**src/rtl/bpred_pkg.sv**
```systemverilog
// Shared types and constants for the branch-predictor update path.
// Optional statistics counters are enabled by BPRED_UPD_STATS_EN.
package bpred_pkg;

  typedef enum logic {
    ST_INIT = 1'b0,
    ST_RUN  = 1'b1
  } bpred_state_e;

  localparam logic [1:0] BPRED_CNT_WEAK_NT = 2'b01;

  localparam int unsigned BPRED_ADDR_W = 32;
  localparam int unsigned BPRED_TGT_W  = 32;

  // addr is sized for the largest table; narrower tables zero-extend
  typedef struct packed {
    logic [BPRED_TGT_W-1:0]  target;
    logic                    mispred;
    logic                    taken;
    logic [BPRED_ADDR_W-1:0] addr;
  } bpred_fb_t;

  function automatic logic [31:0] bpred_sat_inc(
    input logic [31:0] v
  );
    return (v == 32'hFFFF_FFFF) ? v : v + 32'd1;
  endfunction

endpackage

```
**src/rtl/bpred_fb_fifo.sv**
```systemverilog
// Synchronous FIFO for resolved-branch feedback.
// Clear has priority over push and pop in the same cycle.
module bpred_fb_fifo #(
  parameter  int unsigned DEPTH = 4,
  parameter  int unsigned WIDTH = 8,
  localparam int unsigned AW    = $clog2(DEPTH),
  localparam int unsigned CW    = AW + 1
) (
  input  logic             clk,
  input  logic             rst_n,
  input  logic             clr_i,
  input  logic             push_i,
  input  logic [WIDTH-1:0] wdata_i,
  input  logic             pop_i,
  output logic [WIDTH-1:0] rdata_o,
  output logic             full_o,
  output logic             empty_o,
  output logic [CW-1:0]    count_o
);

  logic [WIDTH-1:0] mem_q [DEPTH];
  logic [AW-1:0]    wptr_q, wptr_d;
  logic [AW-1:0]    rptr_q, rptr_d;
  logic [CW-1:0]    cnt_q, cnt_d;
  logic             push_ok;
  logic             pop_ok;

  assign full_o  = (cnt_q == CW'(DEPTH));
  assign empty_o = (cnt_q == '0);
  assign count_o = cnt_q;
  assign rdata_o = mem_q[rptr_q];

  assign push_ok = push_i && !full_o && !clr_i;
  assign pop_ok  = pop_i && !empty_o;

  always_comb begin
    wptr_d = wptr_q;
    rptr_d = rptr_q;
    cnt_d  = cnt_q;
    if (push_ok) wptr_d = wptr_q + AW'(1);
    if (pop_ok)  rptr_d = rptr_q + AW'(1);
    unique case ({push_ok, pop_ok})
      2'b10:   cnt_d = cnt_q + CW'(1);
      2'b01:   cnt_d = cnt_q - CW'(1);
      default: cnt_d = cnt_q;
    endcase
    if (clr_i) begin
      wptr_d = '0;
      rptr_d = '0;
      cnt_d  = '0;
    end
  end

  always_ff @(posedge clk or negedge rst_n) begin
    if (!rst_n) begin
      wptr_q <= '0;
      rptr_q <= '0;
      cnt_q  <= '0;
    end else begin
      wptr_q <= wptr_d;
      rptr_q <= rptr_d;
      cnt_q  <= cnt_d;
    end
  end

  always_ff @(posedge clk) begin
    if (push_ok) mem_q[wptr_q] <= wdata_i;
  end

endmodule

```
**src/rtl/bpred_update_ctrl.sv**
```systemverilog
// Update-port sequencer: table init walk, feedback FIFO drain, predict enable.
// Define BPRED_UPD_STATS_EN to build the train/mispredict counters.
module bpred_update_ctrl
  import bpred_pkg::*;
#(
  parameter  int unsigned NUM_ENTRIES = 1024,
  parameter  int unsigned FIFO_DEPTH  = 4,
  localparam int unsigned IDXW        = $clog2(NUM_ENTRIES)
) (
  input  logic            clk,
  input  logic            reset,
  input  logic            fb_valid_i,
  input  logic [IDXW-1:0] fb_addr_i,
  input  logic            fb_taken_i,
  input  logic            fb_mispred_i,
  input  logic [31:0]     fb_target_i,
  input  logic            flush_req_i,
  output logic            fifo_full_o,
  output logic            overflow_o,
  output logic            predict_en_o,
  output logic            upd_valid_o,
  output logic            upd_init_o,
  output logic [IDXW-1:0] upd_addr_o,
  output logic            upd_taken_o,
  output logic            upd_btb_we_o,
  output logic [31:0]     upd_target_o,
  output logic [31:0]     stat_branches_o,
  output logic [31:0]     stat_mispred_o
);

  localparam int unsigned FBW = $bits(bpred_fb_t);
  localparam int unsigned CW  = $clog2(FIFO_DEPTH) + 1;
  localparam logic [IDXW-1:0] IDX_LAST = IDXW'(NUM_ENTRIES - 1);

  bpred_state_e state_q, state_d;
  logic [IDXW-1:0] idx_q, idx_d;

  bpred_fb_t fb_ent;
  bpred_fb_t fifo_head;
  logic [FBW-1:0] fifo_rdata;
  logic fifo_push;
  logic fifo_pop;
  logic fifo_full;
  logic fifo_empty;
  logic [CW-1:0] unused_cnt;
  logic [BPRED_ADDR_W-1:0] unused_head_addr;

  logic            upd_valid_q, upd_valid_d;
  logic            upd_init_q, upd_init_d;
  logic [IDXW-1:0] upd_addr_q, upd_addr_d;
  logic            upd_taken_q, upd_taken_d;
  logic            upd_btb_we_q, upd_btb_we_d;
  logic [31:0]     upd_target_q, upd_target_d;
  logic            predict_en_q, predict_en_d;
  logic            overflow_q, overflow_d;

  assign fb_ent = '{
    target:  fb_target_i,
    mispred: fb_mispred_i,
    taken:   fb_taken_i,
    addr:    BPRED_ADDR_W'(fb_addr_i)
  };

  assign fifo_head        = fifo_rdata;
  assign unused_head_addr = fifo_head.addr;

  bpred_fb_fifo #(
    .DEPTH (FIFO_DEPTH),
    .WIDTH (FBW)
  ) u_fifo (
    .clk     (clk),
    .rst_n   (reset),
    .clr_i   (flush_req_i),
    .push_i  (fifo_push),
    .wdata_i (fb_ent),
    .pop_i   (fifo_pop),
    .rdata_o (fifo_rdata),
    .full_o  (fifo_full),
    .empty_o (fifo_empty),
    .count_o (unused_cnt)
  );

  always_comb begin
    state_d      = state_q;
    idx_d        = idx_q;
    fifo_push    = 1'b0;
    fifo_pop     = 1'b0;
    overflow_d   = overflow_q;
    predict_en_d = (state_q == ST_RUN);
    upd_valid_d  = 1'b0;
    upd_init_d   = 1'b0;
    upd_addr_d   = '0;
    upd_taken_d  = 1'b0;
    upd_btb_we_d = 1'b0;
    upd_target_d = '0;
    unique case (state_q)
      ST_INIT: begin
        upd_valid_d = 1'b1;
        upd_init_d  = 1'b1;
        upd_addr_d  = idx_q;
        idx_d       = idx_q + IDXW'(1);
        if (idx_q == IDX_LAST) state_d = ST_RUN;
      end
      ST_RUN: begin
        if (!fifo_empty) begin
          fifo_pop     = 1'b1;
          upd_valid_d  = 1'b1;
          upd_addr_d   = fifo_head.addr[IDXW-1:0];
          upd_taken_d  = fifo_head.taken;
          upd_btb_we_d = fifo_head.mispred;
          upd_target_d = fifo_head.target;
        end
        if (fb_valid_i) begin
          if (fifo_full) overflow_d = 1'b1;
          else           fifo_push  = 1'b1;
        end
      end
      default: state_d = ST_INIT;
    endcase
    // the update chosen this cycle still goes out; the restart lands next edge
    if (flush_req_i) begin
      state_d = ST_INIT;
      idx_d   = '0;
    end
  end

  always_ff @(posedge clk or negedge reset) begin
    if (!reset) begin
      state_q      <= ST_INIT;
      idx_q        <= '0;
      upd_valid_q  <= 1'b0;
      upd_init_q   <= 1'b0;
      upd_addr_q   <= '0;
      upd_taken_q  <= 1'b0;
      upd_btb_we_q <= 1'b0;
      upd_target_q <= '0;
      predict_en_q <= 1'b0;
      overflow_q   <= 1'b0;
    end else begin
      state_q      <= state_d;
      idx_q        <= idx_d;
      upd_valid_q  <= upd_valid_d;
      upd_init_q   <= upd_init_d;
      upd_addr_q   <= upd_addr_d;
      upd_taken_q  <= upd_taken_d;
      upd_btb_we_q <= upd_btb_we_d;
      upd_target_q <= upd_target_d;
      predict_en_q <= predict_en_d;
      overflow_q   <= overflow_d;
    end
  end

  assign fifo_full_o  = (state_q == ST_RUN) && fifo_full;
  assign overflow_o   = overflow_q;
  assign predict_en_o = predict_en_q;
  assign upd_valid_o  = upd_valid_q;
  assign upd_init_o   = upd_init_q;
  assign upd_addr_o   = upd_addr_q;
  assign upd_taken_o  = upd_taken_q;
  assign upd_btb_we_o = upd_btb_we_q;
  assign upd_target_o = upd_target_q;

`ifdef BPRED_UPD_STATS_EN
  logic [31:0] stat_br_q;
  logic [31:0] stat_mis_q;

  always_ff @(posedge clk or negedge reset) begin
    if (!reset) begin
      stat_br_q  <= '0;
      stat_mis_q <= '0;
    end else if (flush_req_i) begin
      stat_br_q  <= '0;
      stat_mis_q <= '0;
    end else if (fifo_pop) begin
      stat_br_q <= bpred_sat_inc(stat_br_q);
      if (fifo_head.mispred) stat_mis_q <= bpred_sat_inc(stat_mis_q);
    end
  end

  assign stat_branches_o = stat_br_q;
  assign stat_mispred_o  = stat_mis_q;
`else
  assign stat_branches_o = '0;
  assign stat_mispred_o  = '0;
`endif

endmodule
```
**config.mk**
```make
export PLATFORM = ihp-sg13g2
export DESIGN_NAME = bpred_update_ctrl
export DESIGN_NICKNAME = d
export VERILOG_FILES = /design/src/rtl/bpred_pkg.sv /design/src/rtl/bpred_fb_fifo.sv /design/src/rtl/bpred_update_ctrl.sv
export SDC_FILE = /design/constraint.sdc
export NUM_CORES = 1
export LEC_CHECK = 0
export BUFFER_PORTS_ARGS = -buffer_cell sg13g2_buf_4
export CORE_ASPECT_RATIO = 1.75
export CORE_MARGIN = 20
export CORE_UTILIZATION = 60
export CTS_BUF_LIST = sg13g2_buf_8
export CTS_CLUSTER_DIAMETER = 150
export DETAILED_ROUTE_END_ITERATION = 10
export PLACE_DENSITY_LB_ADDON = 0.3
export SYNTH_ARGS = -nofsm -noshare
export SYNTH_HDL_FRONTEND = slang
export SYNTH_SLANG_ARGS = --single-unit
```
**constraint.sdc**
```tcl
create_clock -name clk -period 1.9 [get_ports clk]
set_clock_uncertainty 0.05 [all_clocks]
set_input_delay 0.57 -clock clk [delete_from_list [all_inputs] [get_ports clk]]
set_output_delay 0.57 -clock clk [all_outputs]
set_load 0.02 [all_outputs]
```
==> Implementation_results.wiki, run 1 <==
{| class="wikitable"
! Metric !! Value
|-
| CTS Sinks || 242
|-
| Flip-flop and latch count after synthesis || 242
|-
| Core area || 31100 um^2
|-
| Post-synth design cell area || 19200 um^2
|-
| Post-DRT Antenna Nets || 0
|-
| Violation count after the first detailed-routing iteration || 229
|-
| Number of buffers on the longest clock path || 3
|-
| First-pass GRT wire length || 46000 um
|-
| Metal4 Wirelength || 115 um
|-
| Area delta synth->final || 18.0%
|-
| Source-to-sink clock delay at the later pin of the worst-skew pair || 0.27 ns
|-
| Hold Violations, Final || 0
|-
| Status || complete, no violations
|-
| Drt pass-1 iters || 4
|-
| Number of resized instances in the post-cts repair step || 0
|-
| Total Power Consumption || 10.1 mW
|-
| CP endpoint kind || output pin
|-
| Actual slew at the worst max-slew pin || 0.386 ns
|-
| Number of antenna cells inserted || 0
|-
| Register area share after synthesis || 0.616
|-
| Unrepaired setup endpoints after global routing || false
|-
| Sort of element at the start of the critical path || flip-flop
|-
| Final setup fails || 0
|-
| Average wire per standard cell || 28.4 um
|-
| Critical path fanouts, max || 5
|-
| Unique masters post-synth || 32
|-
| Dominant cells by area after synthesis || dfrbpq_1, mux2_1, mux4_1
|-
| Total I/O pin count || 161
|-
| TritonCTS clock tree || built
|-
| GPL Wtd Cong || 0.524
|-
| Maximum VDD drop || 0.00665 V
|-
| Total number of tap cells || 0
|-
| Global routing usage summed across all routing layers || 0.0820
|-
| Final Critical Period || 1.59 ns
|-
| Metal2 wire length || 15800 um
|-
| Count of maximum capacitance violations || 0
|-
| Aggregate negative setup slack || 0 ns
|-
| Overflow left after global routing || 0
|-
| Metal3 wire length || 13600 um
|-
| Standard-cell row count || 61
|-
| Level count of the clock H-tree || 3
|-
| Post-Synthesis Mean Instance Area || 27.6 um^2
|-
| Req. time, crit path || 1.28 ns
|-
| Path type of the worst min-delay path || flip-flop to flip-flop
|-
| TritonCTS buffer count || 40
|-
| Vias in the first global route || 6422
|-
| Prevailing post-synth register cell || dfrbpq_1
|-
| Width of the die || 175 um
|-
| Area fraction of the dominant cell type after synthesis || 0.616
|-
| Cell Pwr Density || 446 nW/um^2
|-
| Cell type with the largest total area after synthesis || dfrbpq_1
|-
| Post-Syn Instances || 697
|-
| Final-layout worst hold slack || 0.237 ns
|-
| Total count of max-transition violations in the final report || 0
|-
| Post-cts hold buffer count || 0
|-
| Fraction of layout instances using a drive strength above 1 || 0.166
|-
| Worst Path Class, Setup || flip-flop to output pin
|-
| Total number of vias || 5723
|-
| Drt drc || 0
|-
| Clock slew seen by the registers of the worst setup and hold paths || 0.03 ns
|-
| CTS Root Cell || buf_8
|-
| Ratio of routed vias to standard cells || 5.50
|-
| Effective utilization at floorplan || 0.619
|-
| Final layout net count || 1089
|-
| Die Span Y || 277 um
|-
| Total die area || 48600 um^2
|-
| Wire length after detailed routing || 29600 um
|-
| I/O Buffers || 96
|-
| Max-fanout violation count || 0
|-
| Post-CTS Setup Bufs || 0
|-
| Period utilisation layout || 0.835
|-
| Worst-case headroom to the max-slew limit || 0.846
|-
| Fmax || 630 MHz
|-
| CP arrival || 0.97 ns
|-
| Reported leakage power || 680 nW
|-
| Yosys warning count || 1
|-
| Initial antenna violation count || 0
|-
| Final Core Density || 0.730
|-
| Final HPWL DP || 22900 um
|-
| Pin count of the biggest net entering global routing || 9
|}
==> layout by cell type, fill, tap and decap left out, drive strengths merged <==
| cell | synthesis | layout |
|---|---|---|
| a22oi | 8 | 8 |
| tiehi | 1 | 176 |
| nand3 | 5 | 5 |
| nor2 | 16 | 16 |
| o21ai | 2 | 2 |
| xor2 | 5 | 5 |
| nor3 | 4 | 4 |
| xnor2 | 7 | 7 |
| and3 | 1 | 1 |
| mux2 | 176 | 176 |
| mux4 | 44 | 44 |
| tielo | 1 | 64 |
| nand2b | 2 | 2 |
| dfrbpq | 242 | 242 |
| and2 | 37 | 37 |
| nand2 | 8 | 8 |
| nor2b | 2 | 2 |
| nor4 | 4 | 4 |
| a21o | 4 | 4 |
| a21oi | 5 | 5 |
| buf | 104 | 209 |
| or3 | 1 | 1 |
| inv | 14 | 15 |
| nand4 | 4 | 4 |
==> metrics by stage <==
step / cells / area [um^2] / setup WS (ns)
2_1_floorplan: 935 / 21000 / 0.489
3_3_place_gp: 999 / 21700 / 0.155
3_5_place_dp: 999 / 21700 / 0.148
4_1_cts: 1041 / 22700 / 0.303
5_1_grt: 1041 / 22700 / 0.211
6_report: 1041 / 22700 / 0.313
==> power breakdown <==
| group | internal (mW) | switching, mW | total [mW] |
|---|---|---|---|
| Combinational | 0.125 | 0.184 | 0.309 |
| Sequential | 6.97 | 0.0242 | 6.99 |
| Clock | 1.60 | 1.24 | 2.84 |
==> path summary, 6_finish.rpt <==
check                                  start                   to  slack [ns]  cells after the start
hold / removal                    overflow_o           overflow_o        0.24                      1
min in group asynchronous              reset           overflow_o        0.46                      1
hold reg to reg                   overflow_o           overflow_o        0.24                      1
setup / recovery           u_fifo.count_o[0]          fifo_full_o        0.31                      5
max in group asynchronous              reset      upd_target_o[1]        0.88                      3
setup reg to reg                predict_en_d  u_fifo.mem_q[1][18]        0.51                      6
==> sequential cells by signal, summed over array words and instances, names as in the netlist, 2 cells and up <==
register	cells
upd_target_o	32
u_fifo.wptr_q	2
u_fifo.count_o	3
u_fifo.mem_q	176
u_fifo.rptr_q	2
upd_addr_o	10
idx_q	10
==> per-layer routing <==
| layer | GRT usage | part of all wire | vias up |
|---|---|---|---|
| Metal5 | 0 | 0 | - |
| Metal4 | 0 | 0.0039 | 0 |
| Metal3 | 0.133 | 0.46 | 28 |
| Metal2 | 0.203 | 0.54 | 2590 |
| Metal1 | - | - | 3105 |
==> critical path, stage by stage (launching register included) <==
cell and delay (ns):
dfrbpq_1 0.21, nor2_2 0.11, and2_1 0.14, nand2_1 0.08, inv_1 0.06, buf_4 0.11
==> area by class of cell <==
cell class	instances	area [um^2]
clock buffer	41	967
clock inverter	1	18.1
fill	1232	8390
inverter	14	76.2
multi-input combinational	335	6020
sequential	242	11900
tie	240	1740
timing repair buffer	168	2030
==> cells by family (layout without fill, tap and decap cells) <==
kind of cell,count (synthesis),count (layout),share of synthesized area
AO/OA/AOI/OAI,19,19,0.0107
XOR/XNOR,12,12,0.00905
buffers and inverters,118,224,0.0704
flip-flops,242,242,0.616
multiplexers,220,220,0.253
other,2,240,0.000754
AND/OR/NAND/NOR,84,84,0.0400
==> synth_stat cells (8+ instances only) <==
library cell and n:
nor2_1 15, and2_1 37, inv_1 14, mux2_1 176, buf_4 8, buf_1 71, buf_16 8, dfrbpq_1 242
mux4_1 44, buf_8 9, buf_2 8, a22oi_1 8
(Power assumes the default switching activity.)
==> run 2: changes to the inputs <==
- CORE_UTILIZATION: 60 -> 58
- clock period: 1.9 -> 1.65 ns (I/O delays scaled with it)
==> Implementation_results.wiki, run 2 (same netlist as run 1, synthesis figures left out) <==
{| class="wikitable"
! Metric !! Value
|-
| Total die area || 49900 um^2 (+2.8%)
|-
| Number of buffers on the longest clock path || 3 (unchanged)
|-
| Area of the multi-input gates || 6020 um^2 (unchanged)
|-
| CP arrival || 0.95 ns (-0.02 ns)
|-
| Internal portion of total power || 10.0 mW (+15%)
|-
| Clock slew seen by the registers of the worst setup and hold paths || 0.03 ns (about the same)
|-
| Portion of total power attributed to sequential cells || 0.690 (about the same)
|-
| Number of fill cells in the layout || 1373 (+11%)
|-
| Sort of element at the start of the critical path || flip-flop
|-
| CP endpoint kind || output pin
|-
| Total number of tap cells || 0 (unchanged)
|-
| Metal2 wire length || 16900 um (+6.9%)
|-
| Metal4 Wirelength || 113 um (-1.7%)
|-
| Aggregate negative setup slack || 0 ns (unchanged)
|-
| Highest-count cells in the layout ignoring fill and taps || dfrbpq_1, mux2_1, tiehi
|-
| Vias in the first global route || 6336 (-1.3%)
|-
| Unrepaired setup endpoints after global routing || false
|-
| Final layout net count || 1089 (unchanged)
|-
| Worst Path Class, Setup || flip-flop to output pin
|-
| TritonCTS buffer count || 40 (unchanged)
|-
| Number of resized instances in the post-cts repair step || 0 (unchanged)
|-
| Final HPWL DP || 23400 um (+2.3%)
|-
| Status || complete, no violations
|-
| Switching Power || 1.66 mW (+15%)
|-
| Ratio of routed vias to standard cells || 5.44 (-0.96%)
|-
| Post-DRT Antenna Nets || 0 (unchanged)
|-
| Metal3 wire length || 13300 um (-2.1%)
|-
| Relative contribution of combinational cells to total power || 0.030 (about the same)
|-
| Fraction of layout instances using a drive strength above 1 || 0.180 (+0.0134)
|-
| Total count of max-transition violations in the final report || 0 (unchanged)
|-
| Wire length after detailed routing || 30400 um (+2.7%)
|-
| Most common cell after layout, fill and taps aside || dfrbpq_1
|-
| Average wire per standard cell || 29.2 um (+2.7%)
|-
| Post-CTS Setup Bufs || 0 (unchanged)
|-
| Critical path fanouts, max || 6 (+1)
|-
| Final setup fails || 0 (unchanged)
|-
| Period utilisation layout || 0.905
|-
| Drt drc || 0 (unchanged)
|-
| Global routing usage summed across all routing layers || 0.0807 (-0.00126)
|-
| Total number of vias || 5668 (-0.96%)
|-
| Reg with most FFs || u_fifo.mem_q
|-
| Width of the die || 178 um (+1.3%)
|-
| Area delta synth->final || 19.1%
|-
| Maximum VDD drop || 0.00578 V (-13%)
|-
| Clock network fraction of design power || 0.280 (about the same)
|-
| Max-fanout violation count || 0 (unchanged)
|-
| Sw frac || 0.142 (-0.000360)
|-
| TritonCTS clock tree || built
|-
| Violation count after the first detailed-routing iteration || 182 (-21%)
|-
| Path type of the worst min-delay path || flip-flop to flip-flop
|-
| Worst-case headroom to the max-slew limit || 0.888 (+0.0417)
|-
| Total instance count after detailed placement || 998 (-0.10%)
|-
| Reported leakage power || 771 nW (+13%)
|-
| Number of flip-flops in the largest register || 176 (unchanged)
|-
| Hold Violations, Final || 0 (unchanged)
|-
| Cell Pwr Density || 509 nW/um^2 (+14%)
|-
| CTS Sinks || 242 (unchanged)
|-
| Count of maximum capacitance violations || 0 (unchanged)
|-
| Level count of the clock H-tree || 3 (unchanged)
|-
| GPL Wtd Cong || 0.493 (-6.0%)
|-
| I/O Buffers || 96 (unchanged)
|-
| Standard-cell row count || 63 (+3.3%)
|-
| Effective utilization at floorplan || 0.589 (-0.0301)
|-
| Overflow left after global routing || 0 (unchanged)
|-
| Number of non-filler instances in the completed layout || 1041 (unchanged)
|-
| Initial antenna violation count || 0 (unchanged)
|-
| Storage cell area || 11900 um^2 (unchanged)
|-
| First-pass GRT wire length || 46400 um (+0.80%)
|-
| Final Critical Period || 1.49 ns
|-
| Total I/O pin count || 161 (unchanged)
|-
| Die Span Y || 281 um (+1.5%)
|-
| Post-cts hold buffer count || 0 (unchanged)
|-
| CTS Root Cell || buf_8
|-
| Actual slew at the worst max-slew pin || 0.281 ns (-0.105 ns)
|-
| Number of antenna cells inserted || 0 (unchanged)
|-
| Req. time, crit path || 1.10 ns (-0.18 ns)
|-
| Drt pass-1 iters || 4 (unchanged)
|-
| Source-to-sink clock delay at the later pin of the worst-skew pair || 0.27 ns (about the same)
|-
| Core area || 32700 um^2 (+5.1%)
|-
| Pin count of the biggest net entering global routing || 9 (unchanged)
|-
| Fmax || 670 MHz
|}
-- run 2: metrics by stage --
step | cell area (um^2) | total power, mW | hold WS (ns) | setup slack (ns) | util
floorplan | 21000 | 8.35 | 0.161 | 0.314 | -
global placement | 21900 | 8.47 | 0.228 | 0.0899 | 0.670
detailed placement | 21900 | 8.47 | 0.233 | 0.0644 | 0.670
CTS | 22900 | 11.7 | 0.243 | 0.0938 | 0.701
global route | 22900 | 11.9 | 0.255 | 0.0411 | 0.701
finish | 22900 | 11.7 | 0.247 | 0.156 | 0.701
-- run 2: worst paths after layout --
path / startpoint / endpoint / slack [ns] / cells after the start
max: predict_en_d / fifo_full_o / 0.16 / 4
min: overflow_o / overflow_o / 0.25 / 1
max reg2reg: u_fifo.count_o[0] / u_fifo.mem_q[0][43] / 0.33 / 7
min reg2reg: overflow_o / overflow_o / 0.25 / 1
max in group asynchronous: reset / upd_target_o[3] / 0.75 / 3
min in group asynchronous: reset / upd_target_o[14] / 0.43 / 1
-- run 2: layout make-up --
| type | instances | area share |
|---|---|---|
| repair buffers | 168 | 0.0975 |
| multi-input cells | 335 | 0.263 |
| flip-flops and latches | 242 | 0.517 |
| clock inverters | 1 | 0.000792 |
| inverters | 14 | 0.00333 |
| clock buffers | 41 | 0.0422 |
| tie cells | 240 | 0.0760 |
-- run 2: worst max-delay path, cell delays in order, from the launching register on --
cell and delay, ns:
dfrbpq_1 0.26, and2_1 0.15, nand2_1 0.08, inv_1 0.07, buf_4 0.11
-- run 2: per-layer routing --
metal | GRT usage | up-vias | share of wire
Metal2 | 0.204 | 2549 | 0.56
Metal3 | 0.126 | 24 | 0.44
Metal5 | 0 | - | 0
Metal1 | - | 3095 | -
Metal4 | 0 | 0 | 0.0037
-- run 2: power by group through the flow --
stage / clock [mW] / sequential [mW] / combinational (mW)
finish: 3.26 / 8.05 / 0.355
CTS: 3.31 / 8.05 / 0.342
detailed placement: 0 / 8.13 / 0.341
global route: 3.50 / 8.05 / 0.390
global placement: 0 / 8.13 / 0.339
floorplan: 0 / 8.13 / 0.223
==> run 3: changes to the inputs <==
- RECOVER_POWER: not set -> 50
==> Implementation_results.wiki, run 3 (same netlist as run 1, synthesis figures left out) <==
{| class="wikitable"
! Metric !! Value
|-
| Worst hold start || overflow_o
|-
| Pin count of the biggest net entering global routing || 9 (unchanged)
|-
| Post-layout instance area || 22400 um^2 (-2.1%)
|-
| CP endpoint kind || output pin
|-
| Cell with the largest stage delay on the worst path || dfrbpq_1
|-
| Number of fill cells in the layout || 1413 (+2.9%)
|-
| Metal4 Wirelength || 128 um (+13%)
|-
| Largest stage delay, worst path || 0.26 ns (about the same)
|-
| Die Span Y || 281 um (unchanged)
|-
| End of the worst register-to-register path || u_fifo.mem_q[2][19]
|-
| Standard-cell row count || 63 (unchanged)
|-
| Total I/O pin count || 161 (unchanged)
|-
| Total instance count after detailed placement || 998 (unchanged)
|-
| Critical path buffers and inverters || 2 (unchanged)
|-
| Aggregate negative setup slack || 0 ns (unchanged)
|-
| Unrepaired setup endpoints after global routing || false
|-
| TritonCTS buffer count || 40 (unchanged)
|-
| Violation count after the first detailed-routing iteration || 198 (+8.8%)
|-
| Clock network fraction of design power || 0.280 (about the same)
|-
| Actual slew at the worst max-slew pin || 0.423 ns (+0.142 ns)
|-
| Reported leakage power || 784 nW (+1.7%)
|-
| Post-DRT Antenna Nets || 0 (unchanged)
|-
| Req. time, crit path || 1.10 ns (about the same)
|-
| Overflow left after global routing || 0 (unchanged)
|-
| Most common cell after layout, fill and taps aside || dfrbpq_1
|-
| Worst-case headroom to the max-slew limit || 0.831 (-0.0566)
|-
| Setup slack, reg-to-reg || 0.18 ns (-0.15 ns)
|-
| Number of non-filler instances in the completed layout || 1041 (unchanged)
|-
| Number of buffers on the longest clock path || 3 (unchanged)
|-
| Vias in the first global route || 6336 (unchanged)
|-
| Width of the die || 178 um (unchanged)
|-
| Cell Pwr Density || 520 nW/um^2 (+2.1%)
|-
| Worst min-delay path endpoint || overflow_o
|-
| Sort of element at the start of the critical path || flip-flop
|-
| Source-to-sink clock delay at the later pin of the worst-skew pair || 0.27 ns (about the same)
|-
| Fmax || 669 MHz (-0.16%)
|-
| Sw frac || 0.142 (+0.000254)
|-
| Total number of vias || 5686 (+0.32%)
|-
| CTS Sinks || 242 (unchanged)
|-
| Total die area || 49900 um^2 (unchanged)
|-
| Period utilisation layout || 0.907 (+0.00143)
|-
| Metal3 wire length || 13500 um (+1.5%)
|-
| Number of flip-flops in the largest register || 176 (unchanged)
|-
| Switching Power || 1.66 mW (+0.13%)
|-
| Total count of max-transition violations in the final report || 0 (unchanged)
|-
| Global routing usage summed across all routing layers || 0.0807 (unchanged)
|-
| Internal portion of total power || 10.0 mW (about the same)
|-
| Path type of the worst min-delay path || flip-flop to flip-flop
|-
| Count of maximum capacitance violations || 0 (unchanged)
|-
| Portion of total power attributed to sequential cells || 0.690 (about the same)
|-
| Crit-path cells || and2_1 > nand2_1 > inv_1 > buf_4
|-
| I/O Buffers || 96 (unchanged)
|-
| TritonCTS clock tree || built
|-
| Critical path fanouts, max || 6 (unchanged)
|-
| Clock slew seen by the registers of the worst setup and hold paths || 0.03 ns (about the same)
|-
| First-pass GRT wire length || 46400 um (unchanged)
|-
| Total number of tap cells || 0 (unchanged)
|-
| Reg with most FFs || u_fifo.mem_q
|-
| Area delta synth->final || 16.6%
|-
| Number of antenna cells inserted || 0 (unchanged)
|-
| Crit path max-delay family || flip-flops
|-
| Core area || 32700 um^2 (unchanged)
|-
| CP arrival || 0.95 ns (about the same)
|-
| Drt pass-1 iters || 4 (unchanged)
|-
| CTS Root Cell || buf_8
|-
| Drt drc || 0 (unchanged)
|-
| Wire length after detailed routing || 30400 um (+0.13%)
|-
| Effective utilization at floorplan || 0.589 (unchanged)
|-
| Final Critical Period || 1.50 ns (+0.00237 ns)
|-
| Metal2 wire length || 16800 um (-1.0%)
|-
| Final layout net count || 1089 (unchanged)
|-
| Relative contribution of combinational cells to total power || 0.030 (about the same)
|-
| Metal4 usage in global routing || 0 (unchanged)
|-
| Initial antenna violation count || 0 (unchanged)
|-
| Reg-to-Reg Start || u_fifo.count_o[0]
|-
| Worst Path Class, Setup || flip-flop to output pin
|-
| Ratio of routed vias to standard cells || 5.46 (+0.32%)
|-
| Fraction of layout instances using a drive strength above 1 || 0.112 (-0.0672)
|-
| GR Layer Usage Metal3 || 0.126 (unchanged)
|-
| Final setup fails || 0 (unchanged)
|-
| Hold Violations, Final || 0 (unchanged)
|-
| Status || complete, no violations
|-
| Routing usage on Metal2 || 0.204 (unchanged)
|-
| Area after detailed placement || 21900 um^2 (unchanged)
|-
| Maximum VDD drop || 0.00573 V (-0.75%)
|-
| GPL Wtd Cong || 0.493 (unchanged)
|-
| Max-fanout violation count || 0 (unchanged)
|-
| Worst Hold Depth || 1 (unchanged)
|-
| Layer with the highest usage after global routing || Metal2
|-
| Highest-count cells in the layout ignoring fill and taps || dfrbpq_1, mux2_1, tiehi
|-
| Level count of the clock H-tree || 3 (unchanged)
|-
| Final HPWL DP || 23400 um (unchanged)
|-
| FF-to-FF path depth || 7 (unchanged)
|-
| Average wire per standard cell || 29.2 um (+0.13%)
|}
-- run 3: cell count changes in the layout (fill, tap and decap cells not counted) --
cell / before / now
buf_1: 28 / 95
buf_4: 113 / 55
buf_2: 17 / 9
nor4_1: 2 / 4
nor4_2: 2 / 0
a21oi_1: 4 / 5
a21oi_2: 1 / 0
buf_8: 51 / 50
-- run 3: how the worst max path moves through the flow --
stage,start,endpoint,slack (ns),depth (start not counted)
5_1_grt,u_fifo.count_o[0],fifo_full_o,0.04,5
6_report,predict_en_d,fifo_full_o,0.15,4
2_1_floorplan,fb_valid_i,u_fifo.mem_q[0][0],0.31,6
4_1_cts,u_fifo.count_o[0],fifo_full_o,0.09,5
3_5_place_dp,fb_valid_i,u_fifo.mem_q[0][43],0.06,7
3_3_place_gp,fb_valid_i,u_fifo.mem_q[2][22],0.09,7
-- run 3: final cells by class --
cell class / count / area [um^2] / area share
Clock buffer: 41 / 967 / 0.0431
Inverter: 14 / 76.2 / 0.00340
Clock inverter: 1 / 18.1 / 0.000809
Sequential cell: 242 / 11900 / 0.528
Multi-Input combinational cell: 335 / 5990 / 0.267
Timing Repair Buffer: 168 / 1780 / 0.0794
Tie cell: 240 / 1740 / 0.0776
-- run 3: per-stage QoR --
step                hold slack (ns)  power, mW   util  setup slack, ns
finish                        0.236       11.7  0.686            0.154
global route                  0.250       11.9  0.686           0.0422
CTS                           0.243       11.7  0.701           0.0938
detailed placement            0.233       8.47  0.670           0.0644
global placement              0.228       8.47  0.670           0.0899
floorplan                     0.161       8.35      -            0.314
-- run 3: routing by layer --
layer,up-vias,part of all wire
Metal5,-,0
Metal4,0,0.0042
Metal3,24,0.44
Metal2,2565,0.55
Metal1,3097,-
-- run 3: worst register-to-register path: stages (launching register included) --
cell and delay (ns):
dfrbpq_1 0.23, nor2_2 0.05, buf_1 0.09, a21o_1 0.13
nor4_1 0.15, buf_1 0.27, buf_4 0.21, mux2_1 0.17
-- run 3: power groups by stage --
stage          clock network, mW  logic (mW)  registers [mW]
3_3_place_gp                   0       0.339            8.13
5_1_grt                     3.50       0.382            8.05
6_report                    3.27       0.347            8.05
2_1_floorplan                  0       0.223            8.13
4_1_cts                     3.31       0.342            8.05
3_5_place_dp                   0       0.341            8.13
-- run 3: repair_timing --
item / CTS / global route
setup buffers: 0 / 1
hold buffers: 0 / 0
gates resized for setup: 0 / 0
setup endpoints to repair: 0 / 1
